===== src/rtl/exe_result_queue.sv =====
// Show-ahead result/status FIFO behind the execution unit. Words that arrive
// while the FIFO is full are dropped and flagged. Sticky status and error count.
module exe_result_queue #(
  parameter int m     = 4,
  parameter int n     = 2,
  parameter int DEPTH = 4,
  parameter int CW    = 8
) (
  input  logic                       i_clk,
  input  logic                       i_rsn,
  input  logic                       i_valid,
  input  logic [n-1:0]               i_oper,
  input  logic [m-1:0]               i_result,
  input  logic [3:0]                 i_status,
  input  logic                       i_ready,
  input  logic                       i_clr,
  output logic                       o_valid,
  output logic [n-1:0]               o_oper,
  output logic [m-1:0]               o_result,
  output logic [3:0]                 o_status,
  output logic [$clog2(DEPTH+1)-1:0] o_count,
  output logic                       o_full,
  output logic                       o_overflow,
  output logic [3:0]                 o_status_sticky,
  output logic [CW-1:0]              o_err_cnt
);
  localparam int AW   = (DEPTH > 1) ? $clog2(DEPTH) : 1;
  localparam int CNTW = $clog2(DEPTH+1);
  localparam int WW   = n + m + 4;
  localparam logic [CNTW-1:0] FULL_CNT = CNTW'(DEPTH);
  localparam logic [CNTW-1:0] ONE_CNT  = CNTW'(1);
  localparam logic [AW-1:0]   ONE_PTR  = AW'(1);
  localparam logic [CW-1:0]   ERR_MAX  = {CW{1'b1}};
  localparam logic [CW-1:0]   ONE_ERR  = CW'(1);

  logic [WW-1:0]   mem_r [DEPTH];
  logic [AW-1:0]   wr_ptr_r;
  logic [AW-1:0]   rd_ptr_r;
  logic [CNTW-1:0] count_r;
  logic            overflow_r;
  logic [3:0]      sticky_r;
  logic [CW-1:0]   err_cnt_r;
  logic            valid_s;
  logic            full_s;
  logic            push_s;
  logic            pop_s;
  logic            drop_s;
  logic [WW-1:0]   head_s;

  assign valid_s = (count_r != {CNTW{1'b0}});
  assign full_s  = (count_r == FULL_CNT);
  assign pop_s   = valid_s & i_ready;
  // A pop in the same cycle frees the slot, so a full queue still accepts.
  assign push_s  = i_valid & (~full_s | pop_s);
  assign drop_s  = i_valid & full_s & ~pop_s;

  // Occupancy count and read/write pointers.
  always_ff @(posedge i_clk or posedge i_rsn) begin
    if (i_rsn) begin
      count_r  <= {CNTW{1'b0}};
      wr_ptr_r <= {AW{1'b0}};
      rd_ptr_r <= {AW{1'b0}};
    end else begin
      if (push_s) wr_ptr_r <= wr_ptr_r + ONE_PTR;
      if (pop_s)  rd_ptr_r <= rd_ptr_r + ONE_PTR;
      case ({push_s, pop_s})
        2'b10:   count_r <= count_r + ONE_CNT;
        2'b01:   count_r <= count_r - ONE_CNT;
        default: count_r <= count_r;
      endcase
    end
  end

  // Entry storage; contents are don't-care until written.
  always_ff @(posedge i_clk) begin
    if (push_s) mem_r[wr_ptr_r] <= {i_oper, i_result, i_status};
  end

  // Overflow flag, sticky status and saturating error count; clear wins.
  always_ff @(posedge i_clk or posedge i_rsn) begin
    if (i_rsn) begin
      overflow_r <= 1'b0;
      sticky_r   <= 4'h0;
      err_cnt_r  <= {CW{1'b0}};
    end else if (i_clr) begin
      overflow_r <= 1'b0;
      sticky_r   <= 4'h0;
      err_cnt_r  <= {CW{1'b0}};
    end else begin
      if (drop_s) overflow_r <= 1'b1;
      if (push_s) begin
        sticky_r <= sticky_r | i_status;
        if ((i_status != 4'h0) && (err_cnt_r != ERR_MAX)) err_cnt_r <= err_cnt_r + ONE_ERR;
      end
    end
  end

  // Head word, forced to zero while the queue is empty.
  always_comb begin
    head_s = {WW{1'b0}};
    if (valid_s) begin
      head_s = mem_r[rd_ptr_r];
    end else begin
      head_s = {WW{1'b0}};
    end
  end

  assign {o_oper, o_result, o_status} = head_s;
  assign o_valid         = valid_s;
  assign o_full          = full_s;
  assign o_count         = count_r;
  assign o_overflow      = overflow_r;
  assign o_status_sticky = sticky_r;
  assign o_err_cnt       = err_cnt_r;
endmodule


===== config.mk =====
export PLATFORM = ihp-sg13g2
export DESIGN_NAME = exe_result_queue
export DESIGN_NICKNAME = d
export VERILOG_FILES = /design/src/rtl/exe_result_queue.sv
export SDC_FILE = /design/constraint.sdc
export NUM_CORES = 1
export LEC_CHECK = 0
export BUFFER_PORTS_ARGS = -buffer_cell sg13g2_buf_2
export CORE_ASPECT_RATIO = 1.5
export CORE_UTILIZATION = 45
export CTS_CLUSTER_SIZE = 8
export DETAILED_ROUTE_END_ITERATION = 8
export PLACE_DENSITY = 0.64
export SETUP_SLACK_MARGIN = 0.1
export SKIP_LAST_GASP = 1
export SLEW_MARGIN = 20
export SYNTH_ARGS = -nofsm -noshare
export SYNTH_HDL_FRONTEND = slang
export SYNTH_SLANG_ARGS = --single-unit
export TNS_END_PERCENT = 30

===== constraint.sdc =====
create_clock -name i_clk -period 2.12 [get_ports i_clk]
set_input_delay 0.424 -clock i_clk [delete_from_list [all_inputs] [get_ports i_clk]]
set_output_delay 0.424 -clock i_clk [all_outputs]
set_load 0.005 [all_outputs]

Word-level counts from Yosys, hierarchy flattened
Memories as Yosys holds them, arrays and structs flattened.
Cells that the tools add are included.
{ "classes": {"n_addsub": 5, "n_mul": 0, "div_mod_pow": 0, "magnitude_cmp": 0, "n_eq_ne": 4, "shifts": 0, "mux": 11, "bitwise": 8, "reduce_logical": 8} }
{ "ops": {"columns": ["cell", "n"], "rows": [
  ["8-bit 2-to-1 mux", 3],
  ["10-bit 2-to-1 mux", 1],
  ["8-bit by 1-bit adder with 8-bit output (second input constant)", 1],
  ["4-bit 2-to-1 mux", 2],
  ["8-bit != test (second input constant)", 1],
  ["2-bit nonzero test", 4],
  ["3-bit case mux with 2 select lines", 1],
  ["2-bit by 1-bit adder with 2-bit output (second input constant)", 2],
  ["1-bit bitwise AND", 4],
  ["1-bit 2-to-1 mux", 4],
  ["4-bit OR", 1],
  ["4-bit nonzero test", 1],
  ["3-bit by 1-bit adder with 3-bit output (second input constant)", 1],
  ["3-bit equality test (second input constant)", 1],
  ["3-bit nonzero test", 1],
  ["3-bit by 1-bit subtractor with 3-bit output (second input constant)", 1],
  ["2-bit by 1-bit equality test with 1-bit output (second input constant)", 1],
  ["2-bit equality test (second input constant)", 1],
  ["1-bit inverter", 2],
  ["2-bit AND reduction", 1],
  ["1-bit logical AND", 1],
  ["1-bit OR", 1]
]} }
{ "word_totals": {"register_bits": 20, "latch_bits": 0, "mem_bits_rw": 40, "mem_bits_ro": 0, "inputBits": 15, "out_inout_bits": 28, "word_cells": 43, "memories": 1} }
{ "mem_list": {"columns": ["name", "words", "word_bits", "rd", "rd_clocked_by_memory_dff", "write_ports", "line_no", "text"], "rows": [
  ["mem_r", 4, 10, 1, 0, 1, "36", "logic [WW-1:0] mem_r [DEPTH];"]
]} }

Logic depth before layout (Yosys ltp)
Gate-level depths: netlist of run 1.
{ "depth": {"ltp_word": 6, "depth_mapped": 6, "ltp_nobuf": 4} }

Worst setup path before layout of run 1
No wires, ideal clock.
{ "synth_path": {"path_kind": "reg2out", "start": "register rd_ptr_r[0]", "end": "output o_oper[0]", "arrival_time_ps": 836, "setup_slack_ps": 860, "stages_incl_launch_ff": 5, "path_cell_list": "dfrbpq_1 buf_1 buf_2 mux4_1 and2_1"} }
{ "synth_between": {"elab_chain_len": 2} }
{ "synth_lines": {"columns": ["element", "line_no", "text"], "rows": [
  ["start, declared", "38", "logic [AW-1:0] rd_ptr_r;"],
  ["start signal, assigned", "62", "rd_ptr_r <= {AW{1'b0}};"],
  ["start signal, assigned", "65", "if (pop_s) rd_ptr_r <= rd_ptr_r + ONE_PTR;"],
  ["memory read 4 x 10 bit", null, null],
  ["10-bit 2-to-1 mux", "101", "if (valid_s) begin"],
  ["end, declared", "18", "output logic [n-1:0] o_oper,"]
]} }
No other way between the ends.

Worst setup path after layout of run 1
{ "layout_path": {"start": "register rd_ptr_r[0]", "end": "output o_status[0]"} }
{ "layout_between": {"elab_chain_len": 2} }
{ "layout_lines": {"columns": ["element", "line_no", "text"], "rows": [
  ["memory read 4 x 10 bit", null, null],
  ["10-bit 2-to-1 mux", "101", null],
  ["end, declared", "20", "output logic [3:0] o_status,"]
]} }
No other way between the ends.

==> impl_metrics.json, run 1 <==
{
  "status": "finished, violations left",
  "violations": "fanout limit",
  "synth_comb_area_leader": "multiplexers",
  "postCtsHoldBufs": 0,
  "clock_power_share": 0.203,
  "cp_top_family": "buffers and inverters",
  "wirelength_mm": 8.337,
  "numCtsBuffers": 17,
  "dp_hpwl_mm": 6.204,
  "via_per_inst": 5.608,
  "cts_resized": 0,
  "dieArea_um2": 20430,
  "syn_to_final_growth_pct": 20.63,
  "synthXorXnorAreaFrac": 0.01119,
  "dp.cells": 313,
  "grt_overflow": 0,
  "cts_buffer_depth": 2,
  "clk_pin_slew_ps": 30,
  "start_util": 0.4622,
  "arrival_ps": 1310,
  "grt_pass1_vias": 2054,
  "synth_cell_types": 29,
  "yosys.area.top_type": "dfrbpq_1",
  "crit_slowest_cell": "mux4_1",
  "htreeDepth": 4,
  "timing.hold.worst_path_depth": 2,
  "drv_fanout": 1,
  "taps": 0,
  "cts_tree": "done",
  "grt_pass1_wl_mm": 13.54,
  "num_rows": 34,
  "fp.dieW_um": 122.7,
  "vias": 1873,
  "drv_cap": 0,
  "core_area_um2": 11230,
  "synth-seq-cells": 60,
  "synth_ff_type": "dfrbpq_1",
  "yosys.area_share.simple": 0.1168,
  "hold_class": "primary input to register",
  "fillers": 603,
  "fin_setup_tns_ps": 0,
  "grt_max_degree": 17,
  "reg2regPathDepth": 7,
  "drt-wirelength-per-cell_um": 24.96,
  "synth_area_leaders": "dfrbpq_1 57%, mux2_1 15%, mux4_1 7.3%, nor2_1 2.7%, a21oi_1 1.9%",
  "rsz0062_at_grt": "false",
  "switchingPower_mw": 0.9047,
  "crit_path_frequent_cell": "buf_2",
  "netlist.area_leader.share": 0.5664,
  "port_buffers": 42,
  "peakVddDrop_mv": 5.991,
  "clock-sinks": 60,
  "yosysMostFrequentCell": "dfrbpq_1",
  "ant_nets": 0,
  "ff_latch_area_um2": 2939,
  "sw_frac_of_total": 0.2067,
  "synth-compound-area-share": 0.04336,
  "skew_ps": 4.485,
  "place_congestion": 0.4871,
  "crit_path_cell_trace": "buf_2, mux4_1, and2_1, buf_2",
  "path_class": "register to output pin",
  "slew_viol_final": 0,
  "critPathMaxStageDelay_ps": 280,
  "period_share": 0.8170,
  "drt-initial-drc-count": 118,
  "root_buffer": "buf_4",
  "cp.depth": 4,
  "insertedDiodeCount": 0,
  "max_freq_ghz": 0.5774,
  "p_per_area_nw_per_um2": 699.3,
  "avgSynthCellArea_um2": 22.96,
  "grtUsageTotal": 0.06046,
  "setup_viol": 0,
  "ios": 43,
  "max_slew.worst_pin.slew_ps": 481.6,
  "synthesis.area_um2": 5189,
  "synthMuxAreaShare": 0.2273,
  "power_frac_comb": 0.262,
  "yosysWarningCount": 1,
  "multiInputGateArea_um2": 2068,
  "cp-end-kind": "output pin",
  "p_leak_nw": 348.6,
  "cp_num_buf_inv": 2,
  "p_int_mw": 3.472,
  "drive_above_1_share": 0.1886,
  "hold_viol_final": 0,
  "die_y_um": 166.5,
  "fin_nets": 347,
  "drc": 0,
  "crit_fanout": 8,
  "syn_inst": 226,
  "fin_crit_ps": 1732,
  "required_ps": 1700,
  "cts_setup_buffers": 0,
  "ys_seq_area_frac": 0.5664,
  "seqPwrFrac": 0.535,
  "grt_antenna_before_repair": 0,
  "dr.pass1.iters": 4,
  "synth_common_cells": "60 x dfrbpq_1, 44 x mux2_1, 19 x nor2_1",
  "start_kind": "register",
  "stdcell_count": 334,
  "slew_headroom": 0.8079,
  "clkLatencyLatePin_ps": 330
}
-- cells by family after synthesis --
group,count (synthesis)
AND/OR/NAND/NOR,67
other,1
AO/OA/AOI/OAI,22
flip-flops,60
multiplexers,54
buffers and inverters,18
XOR/XNOR,4
-- routing by layer --
layer	global-route usage	routed length, um	vias to the layer above
Metal1	-	-	1040
Metal2	0.1654	4842	822
Metal3	0.08673	3457	11
Metal4	0	37	0
Metal5	0	0	-
-- final timing paths --
kind | slack (ps) | from | end
max | 390 | rd_ptr_r[0] | o_status[0]
min | 250 | i_clr | o_status_sticky[1]
max reg2reg | 700 | o_count[0] | mem_r[1][0]
min reg2reg | 280 | o_status_sticky[2] | o_status_sticky[2]
max in group asynchronous | 1270 | i_rsn | o_err_cnt[2]
min in group asynchronous | 390 | i_rsn | o_overflow
-- registers in the layout, summed over array words and instances (netlist names) --
signal	cells
o_err_cnt	8
o_overflow	1
mem_r	40
wr_ptr_r	2
rd_ptr_r	2
o_count	3
o_status_sticky	4
-- power by group through the flow --
stage / sequential (mW) / combinational [mW] / clock, mW
2_1_floorplan: 2.29 / 0.895 / 0
3_3_place_gp: 2.36 / 1.15 / 0
3_5_place_dp: 2.36 / 1.16 / 0
4_1_cts: 2.35 / 1.17 / 0.910
5_1_grt: 2.39 / 1.26 / 0.958
6_report: 2.34 / 1.15 / 0.889
-- worst reg2reg max path, delay by kind of cell (launching register included) --
| family | cells | stage delay [ps] |
|---|---|---|
| mux | 1 | 200 |
| compound gates | 1 | 140 |
| flops | 1 | 210 |
| buf+inv | 3 | 590 |
| simple gates | 2 | 180 |
-- area by class of cell --
cell class | count | area share
flip-flops and latches | 60 | 0.4696
multi-input cells | 147 | 0.3304
repair buffers | 60 | 0.08232
clock buffers | 17 | 0.06261
tie cells | 40 | 0.04638
inverters | 6 | 0.005217
clock inverters | 4 | 0.003478
-- metrics by stage --
stage	setup WS (ps)	hold WS, ps	area, um2	util	power [mW]
floorplan	860.1	269.3	5472	-	3.184
global placement	540.3	274.5	5846	0.5207	3.508
detailed placement	523.5	276.5	5846	0.5207	3.527
CTS	350.6	240.6	6260	0.5575	4.434
global route	294.9	240.1	6260	0.5575	4.607
finish	388.0	253.2	6260	0.5575	4.377
-- layout by cell type (no fill, tap or decap), drive strengths merged, types with 4 or more instances in the layout --
master | netlist | routed
mux2 | 44 | 44
nor2 | 20 | 20
nor2b | 6 | 6
nor3 | 5 | 5
mux4 | 10 | 10
o21ai | 5 | 5
buf | 12 | 77
inv | 6 | 10
dfrbpq | 60 | 60
a21o | 4 | 4
a21oi | 12 | 12
nand3 | 8 | 8
tiehi | 1 | 40
and2 | 11 | 11
nand2b | 4 | 4
No activity file was read; power rests on OpenSTA's default activity.
==> run 2: changes to the inputs <==
--- a/config.mk
+++ b/config.mk
@@ -5,12 +5,13 @@
 export SDC_FILE = /design/constraint.sdc
 export NUM_CORES = 1
 export LEC_CHECK = 0
+export ABC_AREA = 1
 export BUFFER_PORTS_ARGS = -buffer_cell sg13g2_buf_2
 export CORE_ASPECT_RATIO = 1.5
 export CORE_UTILIZATION = 45
 export CTS_CLUSTER_SIZE = 8
 export DETAILED_ROUTE_END_ITERATION = 8
-export PLACE_DENSITY = 0.64
+export PLACE_DENSITY = 0.66
 export SETUP_SLACK_MARGIN = 0.1
 export SKIP_LAST_GASP = 1
 export SLEW_MARGIN = 20
==> constraint.sdc (replaced) <==
create_clock -name i_clk -period 1.5 [get_ports i_clk]
set_input_delay 0.3 -clock i_clk [delete_from_list [all_inputs] [get_ports i_clk]]
set_output_delay 0.3 -clock i_clk [all_outputs]
set_load 0.005 [all_outputs]
==> run 2 against run 1 <==
The run still ends with fanout limit unresolved. Non-clock buffer count is 28 higher. Synthesized cell count is 50% higher. Via count is 34% higher. Count of clock-buffer cells in the layout stayed put. Final area is 6.2% higher. Flip-flop and latch count stayed put. Clock power is 42% higher. Total power is 44% higher. Critical path type unchanged. Critical endpoint unchanged.
==> impl_metrics.json, run 2 <==
{
  "clock-sinks": 60,
  "crit_path_frequent_cell": "buf_8",
  "ant_nets": 0,
  "clkLatencyLatePin_ps": 330,
  "wl_metal2_mm": 5.473,
  "status": "finished, violations left",
  "dr.pass1.iters": 4,
  "synth_area_leaders": "dfrbpq_1 56%, o21ai_1 8.9%, nand2_1 8.2%, a21oi_1 5.1%, inv_1 4.3%",
  "max_freq_ghz": 0.7248,
  "grt_max_degree": 17,
  "dp_hpwl_mm": 7.588,
  "grt_pass1_wl_mm": 15.85,
  "via_per_inst": 5.312,
  "top_register": "mem_r",
  "start_kind": "register",
  "dp.cells": 436,
  "grtUsageTotal": 0.06876,
  "violations": "fanout limit",
  "skew_ps": 4.490,
  "period_share": 0.9198,
  "wl_metal3_mm": 4.086,
  "fin_crit_ps": 1380,
  "synth_ff_type": "dfrbpq_1",
  "cts_tree": "done",
  "yosysMostFrequentCell": "dfrbpq_1",
  "synth_cell_types": 18,
  "arrival_ps": 1080,
  "setup_viol": 0,
  "die_y_um": 166.7,
  "dpl_worst_slack_ps": 147.7,
  "netlist.area_leader.share": 0.5647,
  "vias": 2502,
  "synth-seq-cells": 60,
  "metal4_length_um": 129,
  "required_ps": 1200,
  "finalWorstSetupSlack_ps": 120.3,
  "fp.dieW_um": 122.8,
  "max_slew.worst_pin.slew_ps": 229.9,
  "slew_viol_final": 0,
  "p_per_area_nw_per_um2": 947.2,
  "p_leak_nw": 317.4,
  "rsz0062_at_grt": "true",
  "drt-wirelength-per-cell_um": 20.57,
  "syn_inst": 339,
  "drc": 0,
  "drive_above_1_share": 0.1826,
  "top_layer_used": "Metal4",
  "clk_pin_slew_ps": 30,
  "cp-end-kind": "output pin",
  "start_util": 0.4636,
  "ys_seq_area_frac": 0.5647,
  "drt-initial-drc-count": 132,
  "peakVddDrop_mv": 9.494,
  "crit_path_cell_trace": "inv_4, buf_8, buf_8, o21ai_1, a21oi_2, buf_2",
  "dieArea_um2": 20480,
  "grt_antenna_before_repair": 0,
  "wirelength_mm": 9.689,
  "final_util": 0.5921,
  "htreeDepth": 4,
  "synth_common_cells": "60 x dfrbpq_1, 59 x nand2_1, 51 x o21ai_1",
  "crit_slowest_cell": "dfrbpq_2",
  "insertedDiodeCount": 0,
  "num_rows": 34,
  "hold_class": "primary input to register",
  "ios": 43,
  "taps": 0,
  "cts_buffer_depth": 2,
  "port_buffers": 42,
  "cp_num_buf_inv": 4,
  "critPathMaxStageDelay_ps": 210,
  "slew_headroom": 0.9083,
  "hold_viol_final": 0,
  "synthesis.area_um2": 5206,
  "yosysWarningCount": 1,
  "final_cell_mix": "58 x nand2_1, 56 x dfrbpq_1, 51 x o21ai_1",
  "avgSynthCellArea_um2": 15.36,
  "crit_fanout": 8,
  "fillers": 653,
  "yosys.area.top_type": "dfrbpq_1",
  "drv_fanout": 1,
  "largest_register_ffs": 40,
  "fin_setup_tns_ps": 0,
  "stdcell_count": 471,
  "fin_nets": 484,
  "core_area_um2": 11230,
  "path_class": "register to output pin",
  "grt_pass1_vias": 2647,
  "root_buffer": "buf_4",
  "cp_top_family": "buffers and inverters",
  "final_common_cell": "nand2_1",
  "grt_overflow": 0,
  "power_mw": 6.297,
  "syn_to_final_growth_pct": 27.71,
  "drv_cap": 0,
  "place_congestion": 0.5501,
  "numCtsBuffers": 17
}
[run 2: changes by cell type after synthesis, sizes merged, moves of 3 or more]
cell | previous run | this run
nor2b | 6 | 1
nand3 | 8 | 21
mux2 | 44 | 0
a21oi | 12 | 29
and4 | 3 | 0
and2 | 11 | 0
a21o | 4 | 0
nand2 | 3 | 61
xnor2 | 3 | 7
mux4 | 10 | 0
inv | 6 | 42
o21ai | 5 | 51
nand2b | 4 | 20
buf | 12 | 16
[run 2: timing repair]
item	in CTS	in global routing
hold buffers	0	0
endpoints found under the setup margin	11	33
setup buffers	7	7
gates resized for setup	15	10
pin swaps	5	8
[run 2: per-stage QoR]
stage,area [um2],hold slack [ps]
5_1_grt,6648,148.1
3_3_place_gp,6009,270.5
4_1_cts,6548,150.5
6_report,6648,158.5
3_5_place_dp,6009,270.9
2_1_floorplan,5489,260.2
[run 2: final timing paths]
kind	start	endpoint	slack [ps]	cells past startpoint
setup / recovery	rd_ptr_r[0]	o_status[0]	120	6
hold / removal	i_clr	o_status_sticky[2]	160	2
setup reg to reg	o_count[1]	mem_r[3][6]	290	10
hold reg to reg	wr_ptr_r[0]	wr_ptr_r[0]	280	1
max in group asynchronous	i_rsn	o_status_sticky[2]	910	3
min in group asynchronous	i_rsn	o_err_cnt[6]	300	2
[run 2: logic make-up (layout without fill, tap and decap cells)]
family | count (synthesis) | in the layout | share of synthesized area
DFF | 60 | 60 | 0.5647
AOI/OAI and AO/OA | 82 | 82 | 0.1436
xor gates and xnor gates | 7 | 7 | 0.01952
buffers and inverters | 58 | 151 | 0.06657
other | 1 | 40 | 0.001394
and+or+nand+nor | 131 | 131 | 0.2043
[run 2: area by class of cell]
| class | count | area, um2 | area share |
|---|---|---|---|
| Multi-Input combinational cell | 220 | 1938 | 0.2915 |
| Clock inverter | 4 | 21.77 | 0.003275 |
| Tie cell | 40 | 290.3 | 0.04367 |
| Timing Repair Buffer | 88 | 816.5 | 0.1228 |
| Sequential cell | 60 | 2947 | 0.4432 |
| Clock buffer | 17 | 391.9 | 0.05895 |
| Inverter | 42 | 243.1 | 0.03657 |
[run 2: per-layer routing]
layer	up-vias	global-route usage
Metal1	1372	-
Metal2	1102	0.1822
Metal3	28	0.1031
Metal4	0	0
Metal5	-	0
[run 2: report_power, final]
group / internal, mW / switching, mW
clock: 0.810 / 0.450
sequential: 3.01 / 0.224
combinational: 0.859 / 0.945
==> run 3: changes to the inputs <==
--- a/config.mk
+++ b/config.mk
@@ -11,7 +11,9 @@
 export CORE_UTILIZATION = 45
 export CTS_CLUSTER_SIZE = 8
 export DETAILED_ROUTE_END_ITERATION = 8
+export MAX_ROUTING_LAYER = Metal4
 export PLACE_DENSITY = 0.66
+export REMOVE_ABC_BUFFERS = 1
 export SETUP_SLACK_MARGIN = 0.1
 export SKIP_LAST_GASP = 1
 export SLEW_MARGIN = 20
==> run 3 against run 2 <==
The flow still finishes with violations (fanout limit). Register-to-register slack hardly changed. Non-clock buffer count shrank 7. Sequential power barely moved. Final area down 0.82%. First-iteration DRC count down 9.1%. Combinational power about the same. Wire length decreased by 1.4%. Setup slack better by 16 ps. Global-route usage increased by 2.6 points. Clock power hardly changed. Core utilization decreased by 0.48 points. Count of clock-buffer cells in the layout stayed put. Critical endpoint is now o_result[2].
==> impl_metrics.json, run 3 (synthesis results as in run 2) <==
{
  "skew_ps": 6.373,
  "postLayoutCellArea_um2": 6594,
  "top_register": "mem_r",
  "root_buffer": "buf_4",
  "power_frac_comb": 0.283,
  "clock_power_share": 0.203,
  "grt_pass1_wl_mm": 15.60,
  "violations": "fanout limit",
  "grt_overflow": 0,
  "largest_register_ffs": 40,
  "wl_metal2_mm": 5.517,
  "ios": 43,
  "dr.pass1.iters": 4,
  "slew_headroom": 0.9042,
  "crit_fanout": 8,
  "grt_max_degree": 17,
  "clkLatencyLatePin_ps": 330,
  "setup_viol": 0,
  "insertedDiodeCount": 0,
  "seqPwrFrac": 0.515,
  "max_freq_ghz": 0.7332,
  "cts_buffer_depth": 2,
  "status": "finished, violations left",
  "period_share": 0.9092,
  "metal4_length_um": 72,
  "p_per_area_nw_per_um2": 950.6,
  "path_class": "register to output pin",
  "drv_cap": 0,
  "drt-initial-drc-count": 120,
  "clk_pin_slew_ps": 30,
  "final_common_cell": "nand2_1",
  "switchingPower_mw": 1.606,
  "port_buffers": 42,
  "fin_setup_tns_ps": 0,
  "htreeDepth": 4,
  "via_per_inst": 5.321,
  "start_util": 0.4636,
  "peakVddDrop_mv": 5.688,
  "placed_area_um2": 5989,
  "p_leak_nw": 323.5,
  "p_int_mw": 4.661,
  "final_cell_mix": "59 x nand2_1, 56 x dfrbpq_1, 51 x o21ai_1",
  "start_kind": "register",
  "drv_fanout": 1,
  "slew_viol_final": 0,
  "numCtsBuffers": 17,
  "max_slew.worst_pin.slew_ps": 240.2,
  "drive_above_1_share": 0.1853,
  "required_ps": 1200,
  "grt_antenna_before_repair": 0,
  "drt-wirelength-per-cell_um": 20.59,
  "rsz0062_at_grt": "true",
  "hold_viol_final": 0,
  "ant_nets": 0,
  "cts_tree": "done",
  "power_mw": 6.268,
  "wirelength_mm": 9.552,
  "syn_to_final_growth_pct": 26.66,
  "fin_crit_ps": 1364,
  "fin_nets": 477,
  "sw_frac_of_total": 0.2563,
  "clock-sinks": 60,
  "arrival_ps": 1060,
  "hold_class": "primary input to register",
  "core_area_um2": 11230,
  "taps": 0,
  "dp_hpwl_mm": 7.161,
  "drc": 0,
  "wl_metal3_mm": 3.962,
  "num_rows": 34,
  "grt_pass1_vias": 2591,
  "grtUsageTotal": 0.09467,
  "vias": 2469,
  "die_y_um": 166.7,
  "place_congestion": 0.6429,
  "worst_hold_slack_ps": 166.4,
  "cp-end-kind": "output pin",
  "dieArea_um2": 20480,
  "fillers": 635,
  "fp.dieW_um": 122.8
}
run 3: power groups by stage:
stage	Sequential [mW]	Clock (mW)	Combinational [mW]
after global routing	3.27	1.36	2.01
after floorplan	3.18	0	0.936
after detailed placement	3.24	0	1.57
final	3.22	1.27	1.77
after global placement	3.23	0	1.53
after CTS	3.23	1.30	1.63
run 3: stage by stage:
step / instances / setup slack (ps) / utilization
2_1_floorplan: 362 / 170.2 / -
3_3_place_gp: 434 / 163.6 / 0.5335
3_5_place_dp: 434 / 140.8 / 0.5335
4_1_cts: 456 / 83.59 / 0.5745
5_1_grt: 464 / 48.16 / 0.5873
6_report: 464 / 136.2 / 0.5873
run 3: layer usage:
| metal | track usage | vias up | part of all wire |
|---|---|---|---|
| Metal5 | - | - | 0 |
| Metal4 | 0 | 0 | 0.0075 |
| Metal3 | 0.1027 | 18 | 0.41 |
| Metal2 | 0.1786 | 1103 | 0.58 |
| Metal1 | - | 1348 | - |
run 3: timing repair:
item                       4_1_cts  5_1_grt
setup buffers                    1        8
hold buffers                     0        0
resized for setup               12       16
setup endpoints to repair       11       14
pin swaps                        1        5
run 3: critical path: stages (launching register included):
cell and delay, ps:
dfrbpq_2 210, inv_4 50, buf_8 90, buf_1 70
nand2b_1 40, nand3_1 80, a21oi_1 100, buf_2 90
run 3: layout make-up:
type                    instances  area, um2  area share
clock buffers                  17      391.9     0.05944
clock inverters                 4      21.77    0.003302
inverters                      42      243.1     0.03687
multi-input cells             220       1936      0.2936
flip-flops and latches         60       2947      0.4469
tie cells                      40      290.3     0.04403
repair buffers                 81      763.9      0.1159
run 3: worst paths after layout:
check | start | slack, ps | end | depth (start not counted)
min reg2reg | wr_ptr_r[0] | 290 | wr_ptr_r[0] | 1
min | i_status[0] | 170 | o_status_sticky[0] | 3
max reg2reg | o_count[1] | 280 | o_err_cnt[6] | 10
max | rd_ptr_r[0] | 140 | o_result[2] | 7
min in group asynchronous | i_rsn | 260 | o_status_sticky[3] | 2
max in group asynchronous | i_rsn | 920 | o_err_cnt[5] | 3
